**config.mk**
```make
export PLATFORM = asap7
export DESIGN_NAME = layer_seq
export DESIGN_NICKNAME = d
export VERILOG_FILES = /design/src/rtl/layer_seq.sv
export SDC_FILE = /design/constraint.sdc
export NUM_CORES = 1
export LEC_CHECK = 0
export BUFFER_PORTS_ARGS = -buffer_cell BUFx4_ASAP7_75t_R
export CORE_ASPECT_RATIO = 0.5
export CORE_MARGIN = 1
export CORE_UTILIZATION = 47
export CORNER = TC
export CTS_CLUSTER_DIAMETER = 25
export DETAILED_ROUTE_END_ITERATION = 10
export GPL_TIMING_DRIVEN = 0
export PLACE_DENSITY = 0.86
export SETUP_SLACK_MARGIN = 40.0
export SYNTH_ARGS = -nofsm -noshare
export SYNTH_HDL_FRONTEND = slang
export SYNTH_SLANG_ARGS = --single-unit
```
**constraint.sdc**
```tcl
# times in ps, capacitances in fF
create_clock -name clk -period 580 [get_ports clk]
set_clock_uncertainty 5 [all_clocks]
set_input_delay 58 -clock clk [delete_from_list [all_inputs] [get_ports clk]]
set_output_delay 58 -clock clk [all_outputs]
set_load 10 [all_outputs]
```
**src/rtl/layer_seq.sv**
```systemverilog
// layer_seq: programmable layer sequencer.
//
// Walks a host-loaded stage table. Each entry names one of NUM_ENG layer
// engines or ends the sequence (opcode all-ones). The selected engine is
// enabled while the registered DRAM-ready flag is high. Its DRAM bus is muxed
// onto the shared DRAM port.
//
// Ports:
//   clk, srstn          clock, synchronous active-low reset
//   start               pulse, run the table from stage 0 (ignored while busy)
//   cfg_we/addr/op      stage table write port (ignored while busy)
//   rdy_data            DRAM data ready (registered before use)
//   eng_*  (inputs)     per-engine done pulses and flattened DRAM buses
//   eng_en              one-hot enable of the running engine
//   data_out, addr_in, addr_out, dram_en_wr, dram_en_rd
//                       DRAM bus of the running engine, zero otherwise
//   busy, done, err     sequencer status
//   done_one_layer      one-cycle pulse per completed stage
//   stage_idx           current stage index
//   perf_last           cycle count of the last completed stage
//
// Optional build macro SEQ_PERF_EN enables the per-stage cycle counter;
// without it perf_last is tied to zero.
module layer_seq #(
  parameter int DATA_WIDTH = 32,
  parameter int ADDR_WIDTH = 18,
  parameter int NUM_ENG    = 4,
  parameter int MAX_STAGES = 16,
  parameter int OP_W       = 3
) (
  input  logic                            clk,
  input  logic                            srstn,
  input  logic                            start,
  input  logic                            cfg_we,
  input  logic [$clog2(MAX_STAGES)-1:0]   cfg_addr,
  input  logic [OP_W-1:0]                 cfg_op,
  input  logic                            rdy_data,
  input  logic [NUM_ENG-1:0]              eng_done,
  input  logic [NUM_ENG*DATA_WIDTH-1:0]   eng_data_out,
  input  logic [NUM_ENG*ADDR_WIDTH-1:0]   eng_addr_in,
  input  logic [NUM_ENG*ADDR_WIDTH-1:0]   eng_addr_out,
  input  logic [NUM_ENG-1:0]              eng_wr,
  input  logic [NUM_ENG-1:0]              eng_rd,
  output logic [NUM_ENG-1:0]              eng_en,
  output logic [DATA_WIDTH-1:0]           data_out,
  output logic [ADDR_WIDTH-1:0]           addr_in,
  output logic [ADDR_WIDTH-1:0]           addr_out,
  output logic                            dram_en_wr,
  output logic                            dram_en_rd,
  output logic                            busy,
  output logic                            done,
  output logic                            err,
  output logic                            done_one_layer,
  output logic [$clog2(MAX_STAGES):0]     stage_idx,
  output logic [31:0]                     perf_last
);

  localparam int IW = $clog2(MAX_STAGES);
  localparam logic [OP_W-1:0] OP_END     = '1;
  localparam logic [IW:0]     STAGE_END  = MAX_STAGES[IW:0];
  localparam logic [IW:0]     STAGE_ONE  = {{IW{1'b0}}, 1'b1};

  typedef enum logic [2:0] {S_IDLE, S_FETCH, S_RUN, S_DONE, S_ERR} state_t;

  state_t          state;
  logic [OP_W-1:0] tbl [MAX_STAGES];
  logic [OP_W-1:0] cur_eng;
  logic [OP_W-1:0] fetch_op;
  logic            rdy_data_ff;
  logic            in_run;
  logic            sel_done;

  // When stage_idx has run off the end of the table this read wraps to
  // entry 0, but the FETCH decode checks the end condition first.
  assign fetch_op = tbl[stage_idx[IW-1:0]];
  assign in_run   = (state == S_RUN);

  assign busy = (state == S_FETCH) || (state == S_RUN);
  assign done = (state == S_DONE);
  assign err  = (state == S_ERR);

  // Engine select: a for-loop mux keeps the index widths exact. It also
  // forces every DRAM output and enable to zero outside RUN.
  always_comb begin
    eng_en     = '0;
    data_out   = '0;
    addr_in    = '0;
    addr_out   = '0;
    dram_en_wr = 1'b0;
    dram_en_rd = 1'b0;
    sel_done   = 1'b0;
    for (int i = 0; i < NUM_ENG; i++) begin
      if (in_run && (cur_eng == OP_W'(i))) begin
        eng_en[i]  = rdy_data_ff;
        data_out   = eng_data_out[i*DATA_WIDTH +: DATA_WIDTH];
        addr_in    = eng_addr_in[i*ADDR_WIDTH +: ADDR_WIDTH];
        addr_out   = eng_addr_out[i*ADDR_WIDTH +: ADDR_WIDTH];
        dram_en_wr = eng_wr[i];
        dram_en_rd = eng_rd[i];
        sel_done   = eng_done[i];
      end
    end
  end

  // Sequencer FSM and stage table. The table is writable only while the
  // sequencer is idle, so a running sequence always sees a stable program.
  // A write together with start commits first, and FETCH then reads the new
  // entry.
  always_ff @(posedge clk) begin
    if (!srstn) begin
      state          <= S_IDLE;
      stage_idx      <= '0;
      cur_eng        <= '0;
      rdy_data_ff    <= 1'b0;
      done_one_layer <= 1'b0;
      for (int i = 0; i < MAX_STAGES; i++) tbl[i] <= OP_END;
    end else begin
      rdy_data_ff    <= rdy_data;
      done_one_layer <= 1'b0;
      case (state)
        S_IDLE, S_DONE, S_ERR: begin
          if (cfg_we) tbl[cfg_addr] <= cfg_op;
          if (start) begin
            state     <= S_FETCH;
            stage_idx <= '0;
          end
        end
        S_FETCH: begin
          if (stage_idx == STAGE_END) begin
            state <= S_DONE;
          end else if (32'(fetch_op) < NUM_ENG) begin
            cur_eng <= fetch_op;
            state   <= S_RUN;
          end else if (fetch_op == OP_END) begin
            state <= S_DONE;
          end else begin
            state <= S_ERR;
          end
        end
        S_RUN: begin
          if (sel_done) begin
            stage_idx      <= stage_idx + STAGE_ONE;
            done_one_layer <= 1'b1;
            state          <= S_FETCH;
          end
        end
        default: state <= S_IDLE;
      endcase
    end
  end

`ifdef SEQ_PERF_EN
  logic [31:0] perf_cnt;

  // The counter is only read in RUN, so clearing it in every FETCH cycle
  // gives the same result as clearing it on the FETCH->RUN transition.
  // perf_last captures count+1 so that the done cycle itself is included.
  always_ff @(posedge clk) begin
    if (!srstn) begin
      perf_cnt  <= '0;
      perf_last <= '0;
    end else begin
      if (state == S_FETCH) begin
        perf_cnt <= '0;
      end else if (in_run && (perf_cnt != '1)) begin
        perf_cnt <= perf_cnt + 32'd1;
      end
      if (in_run && sel_done) begin
        perf_last <= (perf_cnt == '1) ? perf_cnt : perf_cnt + 32'd1;
      end
    end
  end
`else
  assign perf_last = '0;
`endif

endmodule

```
# [Word-level counts from Yosys, hierarchy flattened]
# Memory sizes are Yosys's and may differ from the RTL's. A register that Yosys moved wholly into a read port is not among the register bits.
# Cells that the tools add are included.
[totals] ramBits=48 n_memories=1 elab_cells=82 ff_bits=13
[op_classes] eq_ne=11 reduce_logical=14 muxes=48 magnitude_cmp=1 n_bitwise=1 n_addsub=1
[mem_list] memory="tbl" words=16 width=3 rd=1 rd_ports_with_merged_regs=1 wr=16 line_no="66" text="logic [OP_W-1:0] tbl [MAX_STAGES];"
[ops] operator="$mux W18" n=8
[ops] operator="$mux W32" n=4
[ops] operator="$mux W1" n=23
[ops] operator="$mux W3" n=6
[ops] operator="$eq A3 B2 Y1 const B" n=4
[ops] operator="$mux W4" n=3
[ops] operator="$mux W5" n=2
[ops] operator="$pmux W5 S2" n=1
[ops] operator="$pmux W3 S3" n=1
[ops] operator="$eq A3 B1 Y1 const B" n=2
[ops] operator="$eq A3 B3 Y1 const B" n=2
[ops] operator="$logic_not A3 Y1" n=2
[ops] operator="$reduce_and A3 Y1" n=2
[ops] operator="$reduce_or A3 Y1" n=2
[ops] operator="$add A5 B1 Y5 const B" n=1
[ops] operator="$eq A5 B5 Y1 const B" n=1
[ops] operator="$logic_and A1 B1 Y1" n=4
[ops] operator="$reduce_and A2 Y1" n=2
[ops] operator="$lt A3 B3 Y1 const B" n=1
[ops] operator="$ne A2 B1 Y1 const B" n=1
[ops] operator="$ne A2 B2 Y1 const B" n=1
[ops] operator="$reduce_bool A2 Y1" n=1
[ops] operator="$logic_or A1 B1 Y1" n=1
[ops] operator="$not A1 Y1" n=1

# [Depth between registers and ports, before layout]
# Gate-level depths: netlist of the first run.
[logic_depth] ltp_word=10 depth_mapped=9 ltp_nobuf=7

# [Worst setup path after synthesis of the first run]
# Ideal clock, no wire load.
[synth_path] path_type="register to output" start="reg state[1]" end="out addr_in[11]" stages_incl_launch_ff=7 path_buffers=2 path_slack_ps=233.0 t_arrival_ps=284.0 cell_sequence="DFFHQNx1 > INVx2 > AND5x1 > AND2x2 > BUFx2 > BUFx2 > AO221x1"
[synth_between] elab_chain_len=6 word_cells_on_any_way=9 cone_classes="1 x eq/ne; 4 x mux; 4 x reduce/logical"
[synth_lines] item="from (decl)" line_no="65" text="state_t state;"
[synth_lines] item="from (signal assigned)" line_no="111" text="state <= S_IDLE;"
[synth_lines] item="from (signal assigned)" line_no="124" text="state <= S_FETCH;"
[synth_lines] item="from (signal assigned)" line_no="130" text="state <= S_DONE;"
[synth_lines] item="$eq A3 B2 Y1 *" line_no="76" text="assign in_run = (state == S_RUN);"
[synth_lines] item="$logic_and A1 B1 Y1" line_no="93" text="if (in_run && (cur_eng == OP_W'(i))) begin"
[synth_lines] item="$mux W18 (3 in series)" line_no="93"
[synth_lines] item="$mux W18 *" line_no="93"
[synth_lines] item="to (decl)" line_no="46" text="output logic [ADDR_WIDTH-1:0] addr_in,"
# Every way passes the cells marked *; elsewhere a longest branch is shown, timed or not.

# [Worst setup path in the final report of the first run]
[layout_path] start="reg state[1]" end="out addr_in[1]"
# Same word-level chain as after synthesis.

==> summary by stage, run 1 <==
Drt
After detailed routing, the number of remaining DRC violations is 0. The via density per instance is 8.081. Dividing the detail-routed wire length by the instance count gives 2.994 um. The number of vias in the routed layout is 8719. In this run the remaining antenna-violating nets after routing total 0.

After detailed routing, the total wire length is 3231 um. The DRC violation total after the first TritonRoute iteration is 285. The first-pass detailed-route iteration total is 4.

Floorplanning
After floorplanning, the core was divided into 32 placement rows. The die covers 211.7 um2. 411 I/O pins were placed. From bottom edge to top edge, the die measures 10.80 um. The effective utilization at floorplan is 0.4802.

The die is 19.60 um wide. The area of the core is 151.6 um2.

CTS
The number of buffers added for setup after CTS is 0. In this run the number of H-tree levels came out at 3. The number of gates given a new drive strength after cts is 0.

The number of buffers created by CTS is 9. Clock-pin slew was measured on the worst setup and hold paths at 22 ps. The library cell used as clock root buffer is BUFx4. The number of buffers inserted for hold repair after clock tree synthesis is 0.

The clock latency on the worst-skew pair is 63 ps. TritonCTS built the clock tree. The clock passes through at most 2 buffers.

The count of clock tree sinks is 65.

Final layout
The leading cell type in the layout, fill and taps excluded is BUFx4. The finished layout holds 1079 standard cells, fillers aside. From synthesis to final layout, the design area changed by 59.97%. Leaving out fill and tap cells, the most frequent cells in the layout are 387 x BUFx4, 88 x BUFx2, 65 x DFFHQNx1, 60 x AO21x1, 43 x AOI21x1. Of the cells placed in the final design, the portion with a size suffix greater than 1 is 0.6108. The repair_antennas step left the layout with diodes totalling 0. The filler cell count is 873. The net count of the finished layout is 1306. The sequential standard cell area is 18.95 um2. The multi-input combinational cells in the finished layout cover a total of 45.52 um2.

Synth
The area share of the leading cell type in the synthesized netlist is 0.2603. The average instance area after synthesis is 0.1234 um2. The instance count of the mapped netlist is 590. In the synthesized netlist the async set-or-reset flop fraction comes to 0. The unique cell type count in the Yosys netlist is 32. The cell accounting for the most synthesized area is DFFHQNx1. The number of register bits inferred by synthesis is 65. For this run, the number of Yosys warnings is 1.

The commonest register cell after synthesis is DFFHQNx1. After synthesis, the cell types taking the most area are DFFHQNx1 26%, BUFx2 8.6%, AO222x2 8.4%. The area of the mapped netlist is 72.81 um2. The post-synthesis sequential area ratio is 0.2603.

Placement
At the end of routability-driven placement, the weighted congestion stood at 0.6928. The estimated wirelength of the detail-placed design is 2765 um. In this run the tool buffered the top-level ports with 378 buffer cells. At the placement stage, the worst setup path has a slack of 199.9 ps.

The number of placed instances, taps included, is 1063.

Pwr
Dividing total power by cell area gives a power density of 4935 nW/um2. The leakage power of the design is 133.6 nW. Across the VDD grid, the largest voltage drop is 0.002266 V.

Worst setup path
The endpoint type of the worst setup path is an output port. Measured in cells, the most critical reg-to-reg path has a length of 9. For flop-to-flop paths, the worst setup slack is 246 ps. The critical path arrival is 394 ps. The category of the critical setup timing path is flop to output port. Along the worst path, the maximum fanout reaches 10. The kind of start point of the critical path is a flop. The worst path required time is 517 ps.

Worst hold path
The worst hold path passes through 2 cells. The worst hold path class is input port to flop.

Job
The reported max-cap violation count is 0.

Global routing
The first global-routing pass estimated 4529 um of wire. The global-route usage over all layers is 0.1781. The total global routing overflow is 0. Entering global routing, the biggest net connects 12 pins. The via count of the first global-routing pass is 8098.

STA
The setup TNS after final layout is 0 ps. Based on the critical path, the design can be clocked at up to 2.189 GHz. Setup repair after global routing left no endpoint under its margin. Counting I/O delays and the setup requirement, the final critical path takes 456.8 ps. In the post-route analysis, the smallest setup slack over all paths is 123.2 ps. At the pin with the least slew margin, the transition time is 70.05 ps.

The number of endpoints with negative hold slack in the final report is 0. The max-slew violation count is 0. Setup violations remaining at the end of the flow were counted as 0.

The worst-case headroom to the max-slew limit is 0.7811. Dividing the final minimum period by the clock period gives 0.7877.

Status
The flow ran to the end, and the final reports show no timing, DRC or antenna violations.
-- critical path, cell delays in order (launching register included) --
cell      delay, ps
DFFHQNx1         66
INVx2            18
AND5x1           50
AND2x2           36
BUFx2            37
BUFx2            41
AO221x1          39
BUFx4            39
-- metal layers --
layer | routed length, um | up-vias | GRT usage
M2 | 987 | 4246 | 0.3743
M4 | 622 | 380 | 0.1059
M1 | - | 3088 | -
M7 | 0 | - | 0
M3 | 1185 | 999 | 0.2802
M6 | 0 | 2 | 0
M5 | 434 | 4 | 0.1311
-- where the power goes --
part | leakage, nW | total (W) | switching (W) | internal (W)
combinational | 117 | 0.000328 | 0.000184 | 0.000144
sequential | 13.9 | 0.000143 | 0.00000425 | 0.000139
clock | 2.34 | 0.000103 | 0.0000496 | 0.0000538
-- state kept, by name, indices dropped and copies added, names as in the netlist, named ones only --
register / flops
stage_idx: 5
rdy_data_ff: 1
tbl: 48
state: 3
cur_eng: 3
done_one_layer: 1
-- cells by family (layout without fill, tap and decap cells) --
| logic type | Yosys count | in the layout | synth area share |
|---|---|---|---|
| flip-flops | 65 | 65 | 0.2603 |
| other | 1 | 32 | 0.0006007 |
| buffers and inverters | 123 | 517 | 0.1139 |
| AO/OA/AOI/OAI | 272 | 272 | 0.4547 |
| AND/OR/NAND/NOR | 127 | 127 | 0.1660 |
| XOR/XNOR | 2 | 2 | 0.004405 |
-- worst paths after layout --
path | from | endpoint
setup / recovery | state[1]$_SDFFE_PN0P_ | addr_in[1]
hold / removal | rdy_data | rdy_data_ff$_SDFF_PN0_
setup reg to reg | state[1]$_SDFFE_PN0P_ | tbl[5][1]$_SDFFCE_PN1P_
hold reg to reg | cur_eng[2]$_SDFFE_PN0P_ | cur_eng[2]$_SDFFE_PN0P_
-- synthesized netlist by cell type (3+ instances only) --
cell      instances
DFFHQNx1         65
AO221x1          35
OA211x2          37
NAND3x1          10
AND2x2           39
OA21x2           11
OR3x1             9
AND3x1           23
AO32x1           36
OR2x2             6
INVx1            30
BUFx6f            3
AO21x1           60
BUFx2            86
AO222x2          35
AND5x1            3
NOR2x1           17
AOI21x1          43
OR4x1             4
AO22x1           11
NAND2x1          13
-- through the flow --
step	power (W)	area, um2	util	hold WS (ps)
after floorplan	0.0003586	74.17	-	56.89
after global placement	0.0004728	114.6	0.7559	59.28
after detailed placement	0.0004743	114.6	0.7559	60.77
after CTS	0.0005731	116.5	0.7682	15.20
after global routing	0.0005861	116.5	0.7682	12.32
final	0.0005748	116.5	0.7682	15.98
-- cell type report --
class	instances	area share
Tap cell	64	0.01602
Sequential cell	65	0.1627
Tie cell	32	0.01202
Timing Repair Buffer	378	0.3312
Buffer	90	0.05833
Clock buffer	13	0.01389
Clock inverter	3	0.002128
Inverter	33	0.01289
Multi-Input combinational cell	401	0.3908
(Power assumes the default switching activity.)
==> run 2, diff against run 1 <==
--- a/config.mk
+++ b/config.mk
@@ -5,15 +5,16 @@
 export SDC_FILE = /design/constraint.sdc
 export NUM_CORES = 1
 export LEC_CHECK = 0
+export ABC_AREA = 1
 export BUFFER_PORTS_ARGS = -buffer_cell BUFx4_ASAP7_75t_R
 export CORE_ASPECT_RATIO = 0.5
 export CORE_MARGIN = 1
-export CORE_UTILIZATION = 47
+export CORE_UTILIZATION = 45
 export CORNER = TC
 export CTS_CLUSTER_DIAMETER = 25
 export DETAILED_ROUTE_END_ITERATION = 10
 export GPL_TIMING_DRIVEN = 0
-export PLACE_DENSITY = 0.86
+export PLACE_DENSITY = 0.82
 export SETUP_SLACK_MARGIN = 40.0
 export SYNTH_ARGS = -nofsm -noshare
 export SYNTH_HDL_FRONTEND = slang
==> constraint.sdc (replaced) <==
# times in ps, capacitances in fF
create_clock -name clk -period 440 [get_ports clk]
set_clock_uncertainty 5 [all_clocks]
set_input_delay 44 -clock clk [delete_from_list [all_inputs] [get_ports clk]]
set_output_delay 44 -clock clk [all_outputs]
set_load 10 [all_outputs]
==> summary by stage, run 2 <==
Synth
Sorting the synthesized cells by area gives the leading types as DFFHQNx1 24%, AO221x2 14%, AOI21x1 14%. The synthesized design contains 65 register bits. The warning count from the yosys run is 1. The post-synthesis sequential area ratio is 0.2430. The instance count of the mapped netlist is 623. The most frequently used cell type in the post-synthesis netlist is AOI21x1. The commonest cells after synthesis are 92 x AOI21x1, 71 x BUFx2, 70 x AO221x2, 70 x AO22x1, 65 x DFFHQNx1. After synthesis, the share of flip-flops with an asynchronous set or reset is 0. The area of the mapped netlist is 77.99 um2. The netlist uses 27 different library cells. Summed over all instances, the cell type with the most area after synthesis is DFFHQNx1.

Averaged over all synthesized cells, the footprint is 0.1252 um2. The area share of the leading cell type in the synthesized netlist is 0.2430. For this run, the leading register cell type out of synthesis is DFFHQNx1.

Final layout
The library cell used most frequently in the layout, excluding fill and tap cells, is BUFx4. Relative to the synthesized area, the layout overhead comes to 60.42%. The filler cells instantiated in the layout total 920. The count of cells in the finished layout, fillers not included, comes to 1125. The register with the most flip-flops in the layout has 48 of them. The register name with the most flops is tbl.

0 antenna diodes ended up in the layout. After routing the design area is 125.1 um2. The layout cell share with drive strength beyond 1 is 0.5998.

In the layout the commonest cells are 316 x BUFx4, 92 x AOI21x1, 70 x AO221x2, 69 x AO22x1, 67 x BUFx4f. The largest registers in the layout are tbl: 48 flops, stage_idx: 5 flops. At the end of the flow, the number of nets in the layout was 1348.

Floorplanning
The die outline width is 20.62 um. The initial utilization of the core area, before any placement, comes to 0.4573. The floorplan step defined a die boundary enclosing 233.2 um2. 411 I/O pins were placed. The core region is 170.5 um2.

The cell row count is 34. The die span in y is 11.31 um.

STA
The number of setup violations in the final report is 0. On the final layout, the worst hold slack is 9.091 ps. The transition time of the tightest slew-check pin is 71.96 ps.

After routing, the total negative slack on setup checks comes to 0 ps. Setup repair after global routing could not meet its margin everywhere. Headroom to the max-slew limit came out at 0.7751.

The highest clock rate is 2.521 GHz. The number of endpoints with negative hold slack in the final report came to 0. The max-slew violation count is 0. The share of the cycle needed by the critical path after routing is 0.9014. The minimum setup slack in the final design is 43.38 ps. The final critical path time including I/O delays and setup is 396.6 ps.

Global routing
The M4 layer usage reported by global route is 0.07541. The wire length of the first global-routing pass is 4407 um. The global-route usage over all layers is 0.1545. Entering global routing, the biggest net connects 13 pins. In this run the most used layer during global routing was M2. For this run, global-route usage on M3 was measured as 0.2591. The M2 usage in global routing is 0.3327. The total overflow left after global routing is 0. The via count of the first global-routing pass came to 7852.

Drt
Summing over every cut layer, the via total after detailed routing is 8393. Detailed routing placed a total of 1180 um of wire on M3. Dividing the detail-routed wire length by the instance count gives 2.757 um. The residual DRC count is 0. The final layout contains routed wiring with a total length of 3102 um. Detailed routing placed a total of 475 um of wire on M4. The number of antenna-violating nets in the routed design is 0.

The first-pass detailed-route iteration total is 6. The DRC violation total after the first TritonRoute iteration is 205. The detailed router put a total of 1037 um of wire on M2.

The via density per instance is 7.460.

Job
The reported max-cap violation count is 0.

Pwr
Power spread over the standard cell area amounts to 6381 nW/um2. The net load switching power is 0.0003232 W. The share of total power dissipated in the clock network is 0.209. Of the total power, the share spent switching nets is 0.4048. Of the total power, registers draw 0.235.

The share of total power dissipated in combinational logic is 0.557. The leakage power of the design is 142.1 nW. The maximum vdd drop is 0.002694 V.

The internal portion of the total power is 0.0004751 W.

Worst setup path
STA classifies the critical path startpoint as a flop. At the worst endpoint, the required time is 391 ps. The critical path arrival is 348 ps. Measured in cells, the most critical reg-to-reg path has a length of 11. The top fanout value on the critical path is 10. The endpoint type of the worst setup path is an output port. The category of the critical setup timing path is flop to output port.

Placement
OpenSTA, run right after detailed placement, puts the worst setup slack at 52.69 ps. The quantity of I/O buffers inserted on ports is 377. Once placement completed, the tool counted placed cells totaling 1099. Summing all placed instances gives a cell area of 119.8 um2. The estimated wirelength of the detail-placed design is 2660 um. The placer's final routability congestion estimate is 0.6597.

CTS
The depth of the CTS H-tree is 3. The library cell used as clock root buffer is BUFx4. The clock latency on the worst-skew pair is 63 ps. The clock transition at the registers of the reported paths is 22 ps. The count of clock tree sinks is 65. The maximum buffer depth of the clock tree is 2. The TritonCTS clock tree is done. The number of buffers created by CTS is 9.

Status
The flow ran to the end, and the final reports show no timing, DRC or antenna violations.

Worst hold path
The number of cells on the worst hold path is 3. The tightest min-delay check is of the input port to flop type.
run 2: cell count changes after synthesis, moves of 15 or more:
| cell | before | now |
|---|---|---|
| AO221x2 | 0 | 70 |
| AO22x1 | 11 | 70 |
| AOI21x1 | 43 | 92 |
| AO21x1 | 60 | 17 |
| OA211x2 | 37 | 0 |
| AO32x1 | 36 | 0 |
| AO221x1 | 35 | 0 |
| AO222x2 | 35 | 0 |
| NOR2x1 | 17 | 47 |
| AND2x2 | 39 | 61 |
| NAND2x1 | 13 | 29 |
| BUFx2 | 86 | 71 |
| OAI21x1 | 1 | 16 |
run 2: power by group through the flow:
stage	sequential, W	combinational, W	clock (W)
after floorplan	0.000195	0.000273	0
after global placement	0.000196	0.000415	0
after detailed placement	0.000196	0.000416	0
after CTS	0.000187	0.000432	0.000168
after global routing	0.000188	0.000456	0.000174
final	0.000187	0.000444	0.000167
run 2: per-layer routing:
metal / vias up / share of wire
M5: 2 / 0.13
M3: 840 / 0.38
M2: 4120 / 0.33
M4: 335 / 0.15
M6: 2 / 0
M7: - / 0
M1: 3094 / -
run 2: final timing paths:
path | startpoint | to | slack, ps
setup / recovery | state[1]$_SDFFE_PN0P_ | addr_out[0] | 43
hold / removal | srstn | cur_eng[1]$_SDFFE_PN0P_ | 9
setup reg to reg | state[1]$_SDFFE_PN0P_ | flop | 132
hold reg to reg | tbl[13][0]$_SDFFCE_PN1P_ | tbl[13][0]$_SDFFCE_PN1P_ | 47
run 2: logic make-up after synthesis:
group,synth area share
other,0.0005609
flip-flops,0.2430
XOR/XNOR,0.002056
buffers and inverters,0.09796
AO/OA/AOI/OAI,0.4539
AND/OR/NAND/NOR,0.2025
run 2: critical path, stage by stage, from the launching register on:
cell and delay (ps):
DFFHQNx1 63, INVx3 16, NAND2x2 13, NOR2x2 13, BUFx3 22, AND3x1 26
BUFx3 28, BUFx2 34, AO221x2 37, BUFx4f 27
run 2: area by class of cell:
| class | instances | area [um2] | area share |
|---|---|---|---|
| Buffer | 79 | 6.634 | 0.05302 |
| Clock buffer | 13 | 2.070 | 0.01655 |
| Clock inverter | 3 | 0.2916 | 0.002331 |
| Inverter | 36 | 1.648 | 0.01317 |
| Multi-Input combinational cell | 442 | 51.54 | 0.4120 |
| Sequential cell | 65 | 18.95 | 0.1515 |
| Tap cell | 68 | 1.983 | 0.01585 |
| Tie cell | 32 | 1.400 | 0.01119 |
| Timing Repair Buffer | 387 | 40.59 | 0.3244 |
run 2: metrics by stage:
| step | power, W | utilization |
|---|---|---|
| final | 0.0007984 | 0.7337 |
| after global routing | 0.0008170 | 0.7337 |
| after CTS | 0.0007867 | 0.7248 |
| after floorplan | 0.0004686 | - |
| after global placement | 0.0006105 | 0.7025 |
| after detailed placement | 0.0006119 | 0.7025 |
run 2: timing repair:
| action | in CTS | in global routing |
|---|---|---|
| setup endpoints to repair | 70 | 71 |
| hold buffers | 0 | 1 |
| hold endpoints to repair | 0 | 1 |
| gates cloned | 0 | 0 |
| resized for setup | 61 | 54 |
| setup buffers | 4 | 5 |
==> run 3, diff against run 2 <==
--- a/config.mk
+++ b/config.mk
@@ -5,11 +5,11 @@
 export SDC_FILE = /design/constraint.sdc
 export NUM_CORES = 1
 export LEC_CHECK = 0
-export ABC_AREA = 1
+export ABC_AREA = 0
 export BUFFER_PORTS_ARGS = -buffer_cell BUFx4_ASAP7_75t_R
 export CORE_ASPECT_RATIO = 0.5
 export CORE_MARGIN = 1
-export CORE_UTILIZATION = 45
+export CORE_UTILIZATION = 44
 export CORNER = TC
 export CTS_CLUSTER_DIAMETER = 25
 export DETAILED_ROUTE_END_ITERATION = 10
==> summary by stage, run 3 (same netlist as run 1, synthesis figures left out) <==
Status
The run finished with clean final reports.

Worst setup path
The kind of cell with the highest combined delay along the critical path is buffers and inverters. The critical path arrival is 350 ps. The critical path goes through INVx2, AND5x2, AND2x4, BUFx2, AO222x2, AO21x1, BUFx4. The kind of start point of the critical path is a flop. The category of the critical setup timing path is flop to output port. For the worst flop-to-flop path, the logic depth is 10. The sum of buffers and inverters on the critical path is 3. The launch instance of the worst register-to-register path is state[0]$_SDFFE_PN0P_. The largest stage delay on the critical path is 60 ps. For this design, the slowest cell found on the critical path is DFFHQNx1. The critical path starts at state[1]$_SDFFE_PN0P_. The critical path ends at addr_in[0].

The top fanout value on the critical path is 10. At the worst endpoint, the required time is 391 ps. The endpoint type of the worst setup path is an output port. The worst register-to-register path ends at tbl[5][0]$_SDFFCE_PN1P_. The internal reg-to-reg setup slack is 94 ps. The total stage count of the critical path is 7.

Floorplanning
411 I/O pins were placed. For this configuration, the core starts out at a cell density of 0.4504. The core region is 161.7 um2.

The die outline width is 20.19 um. The area of the die is 224.1 um2. The cell row count is 33. The die span in y is 11.10 um.

STA
The worst path in the final design needs a cycle of 398.7 ps, including I/O delays and setup. The max-slew violation count is 0. The transition time of the tightest slew-check pin is 70.29 ps. Setup repair after global routing could not meet its margin everywhere.

Hold timing on the final database bottoms out at a slack of 9.640 ps. Headroom to the max-slew limit came out at 0.7804. The setup TNS after final layout is 0 ps. The number of setup violations in the final report is 0. The share of the cycle needed by the critical path after routing is 0.9062. Across all setup checks in the final design, the least slack found is 41.25 ps. For this run, the top clock speed supported by timing is 2.508 GHz. The number of endpoints with negative hold slack in the final report came to 0.

Global routing
The global-route usage over all layers is 0.1686. The via count of the first global-routing pass is 7840. Entering global routing, the biggest net connects 12 pins. The total global routing overflow is 0.

The wire length of the first global-routing pass is 4581 um.

Drt
The post-route M2 wirelength is 1023 um. After detailed routing, the number of remaining DRC violations is 0. The via density per instance is 8.131. The first-pass detailed-route iteration total is 4.

Wires add up to 3261 um. After detailed routing, the average wire length per cell comes to 3.006 um. In this run the remaining antenna-violating nets after routing total 0.

The first routing iteration left 320 violations. The routed design uses 604 um of M4 wire. The M3 layer wire length in the routed design is 1199 um. The number of vias in the routed layout is 8822.

CTS
TritonCTS built the clock tree. The tree is rooted in a BUFx4. The tree built by TritonCTS fans out to 65 sinks. Counting along the longest clock path gives a buffer depth of 2. Buffers inserted during clock tree synthesis total 9.

The depth of the CTS H-tree is 3. The clock reaches the later pin of the worst-skew pair after 63 ps. Clock-pin slew was measured on the worst setup and hold paths at 21 ps.

Job
Max-cap violations in this run came to 0.

Pwr
The worst-case IR drop observed on VDD is 0.002135 V. The leakage power of the design is 136.7 nW. The power per unit of standard cell area is 6513 nW/um2.

Final layout
The net count of the finished layout is 1311. Leaving out fill and tap cells, the most frequent cells in the layout are 381 x BUFx4, 73 x BUFx2, 65 x DFFHQNx1, 60 x AO21x1, 43 x AOI21x1. Relative to the synthesized area, the layout overhead comes to 62.05%. Of the cells placed in the final design, the portion with a size suffix greater than 1 is 0.6153. The antenna diode instance count is 0. The number of flip-flops in the largest register is 48. The register name with the most flops is tbl.

The library cell used most frequently in the layout, excluding fill and tap cells, is BUFx4. The largest registers in the layout are tbl: 48 flops, stage_idx: 5 flops. The final design instance area without fill is 118.0 um2.

Placement
At the end of routability-driven placement, the weighted congestion stood at 0.6832. The wire-length estimate of the detail-placed layout is 2768 um. The pre-CTS setup slack is 70.68 ps. Port buffering added 378 buffers. After detailed placement, the total cell area comes to 114.7 um2.

Worst hold path
The path class of the tightest hold or removal check is input port to flop.
[run 3: changes by cell type in the layout (fill, tap and decap cells not counted), moves of 37 or more]
cell / previous run / this run
AO221x2: 70 / 0
BUFx4: 316 / 381
BUFx4f: 67 / 8
AO22x1: 69 / 11
AOI21x1: 92 / 43
AO21x1: 17 / 60
OA211x2: 0 / 37
[run 3: layout make-up]
cell class | instances | area (um2)
Buffer | 90 | 7.130
Tie cell | 32 | 1.400
Clock buffer | 12 | 1.633
Multi-Input combinational cell | 401 | 46.04
Clock inverter | 3 | 0.2479
Inverter | 33 | 1.516
Sequential cell | 65 | 18.95
Tap cell | 66 | 1.925
Timing Repair Buffer | 383 | 39.15
Fill cell | 885 | 43.67
[run 3: power breakdown]
group,total [W],internal [W],leakage (nW),switching (W)
clock network,0.000139,0.0000741,2.45,0.0000645
logic,0.000442,0.000195,120,0.000246
registers,0.000188,0.000183,13.9,0.00000480
[run 3: how the worst min path moves through the flow]
stage / from / to / cells past startpoint
floorplan: rdy_data / rdy_data_ff$_SDFF_PN0_ / 1
global placement: cur_eng[2]$_SDFFE_PN0P_ / cur_eng[2]$_SDFFE_PN0P_ / 2
detailed placement: cur_eng[2]$_SDFFE_PN0P_ / cur_eng[2]$_SDFFE_PN0P_ / 2
CTS: rdy_data / rdy_data_ff$_SDFF_PN0_ / 2
global route: cfg_op[0] / tbl[7][0]$_SDFFCE_PN1P_ / 2
finish: cfg_op[0] / tbl[3][0]$_SDFFCE_PN1P_ / 2
[run 3: per-stage QoR]
step,total power [W],util,instances
detailed placement,0.0006255,0.7093,1065
global placement,0.0006243,0.7093,1065
finish,0.0007685,0.7299,1085
floorplan,0.0004727,-,621
global route,0.0007829,0.7299,1085
CTS,0.0007644,0.7275,1084
[run 3: worst register-to-register path, stage by stage, from the launching register on]
cell and delay (ps):
DFFHQNx1 65, BUFx3 29, INVx2 9, AND3x1 26, BUFx6f 19, OA211x2 36, INVx3 15, OR3x2 49
BUFx6f 30, OA211x2 36, AOI21x1 13
[run 3: routing by layer]
layer | vias up | global-route usage | share of wire
M7 | - | 0 | 0
M6 | 2 | 0 | 0.0043
M5 | 8 | 0.1237 | 0.13
M4 | 358 | 0.08812 | 0.19
M3 | 1005 | 0.2616 | 0.37
M2 | 4352 | 0.3707 | 0.31
M1 | 3097 | - | -
[run 3: timing repair]
item | 4_1_cts | 5_1_grt
resized for setup | 15 | 18
hold buffers | 0 | 1
setup endpoints to repair | 70 | 43
endpoints found under the hold margin | 0 | 1
pin swaps | 0 | 0
setup buffers | 4 | 0
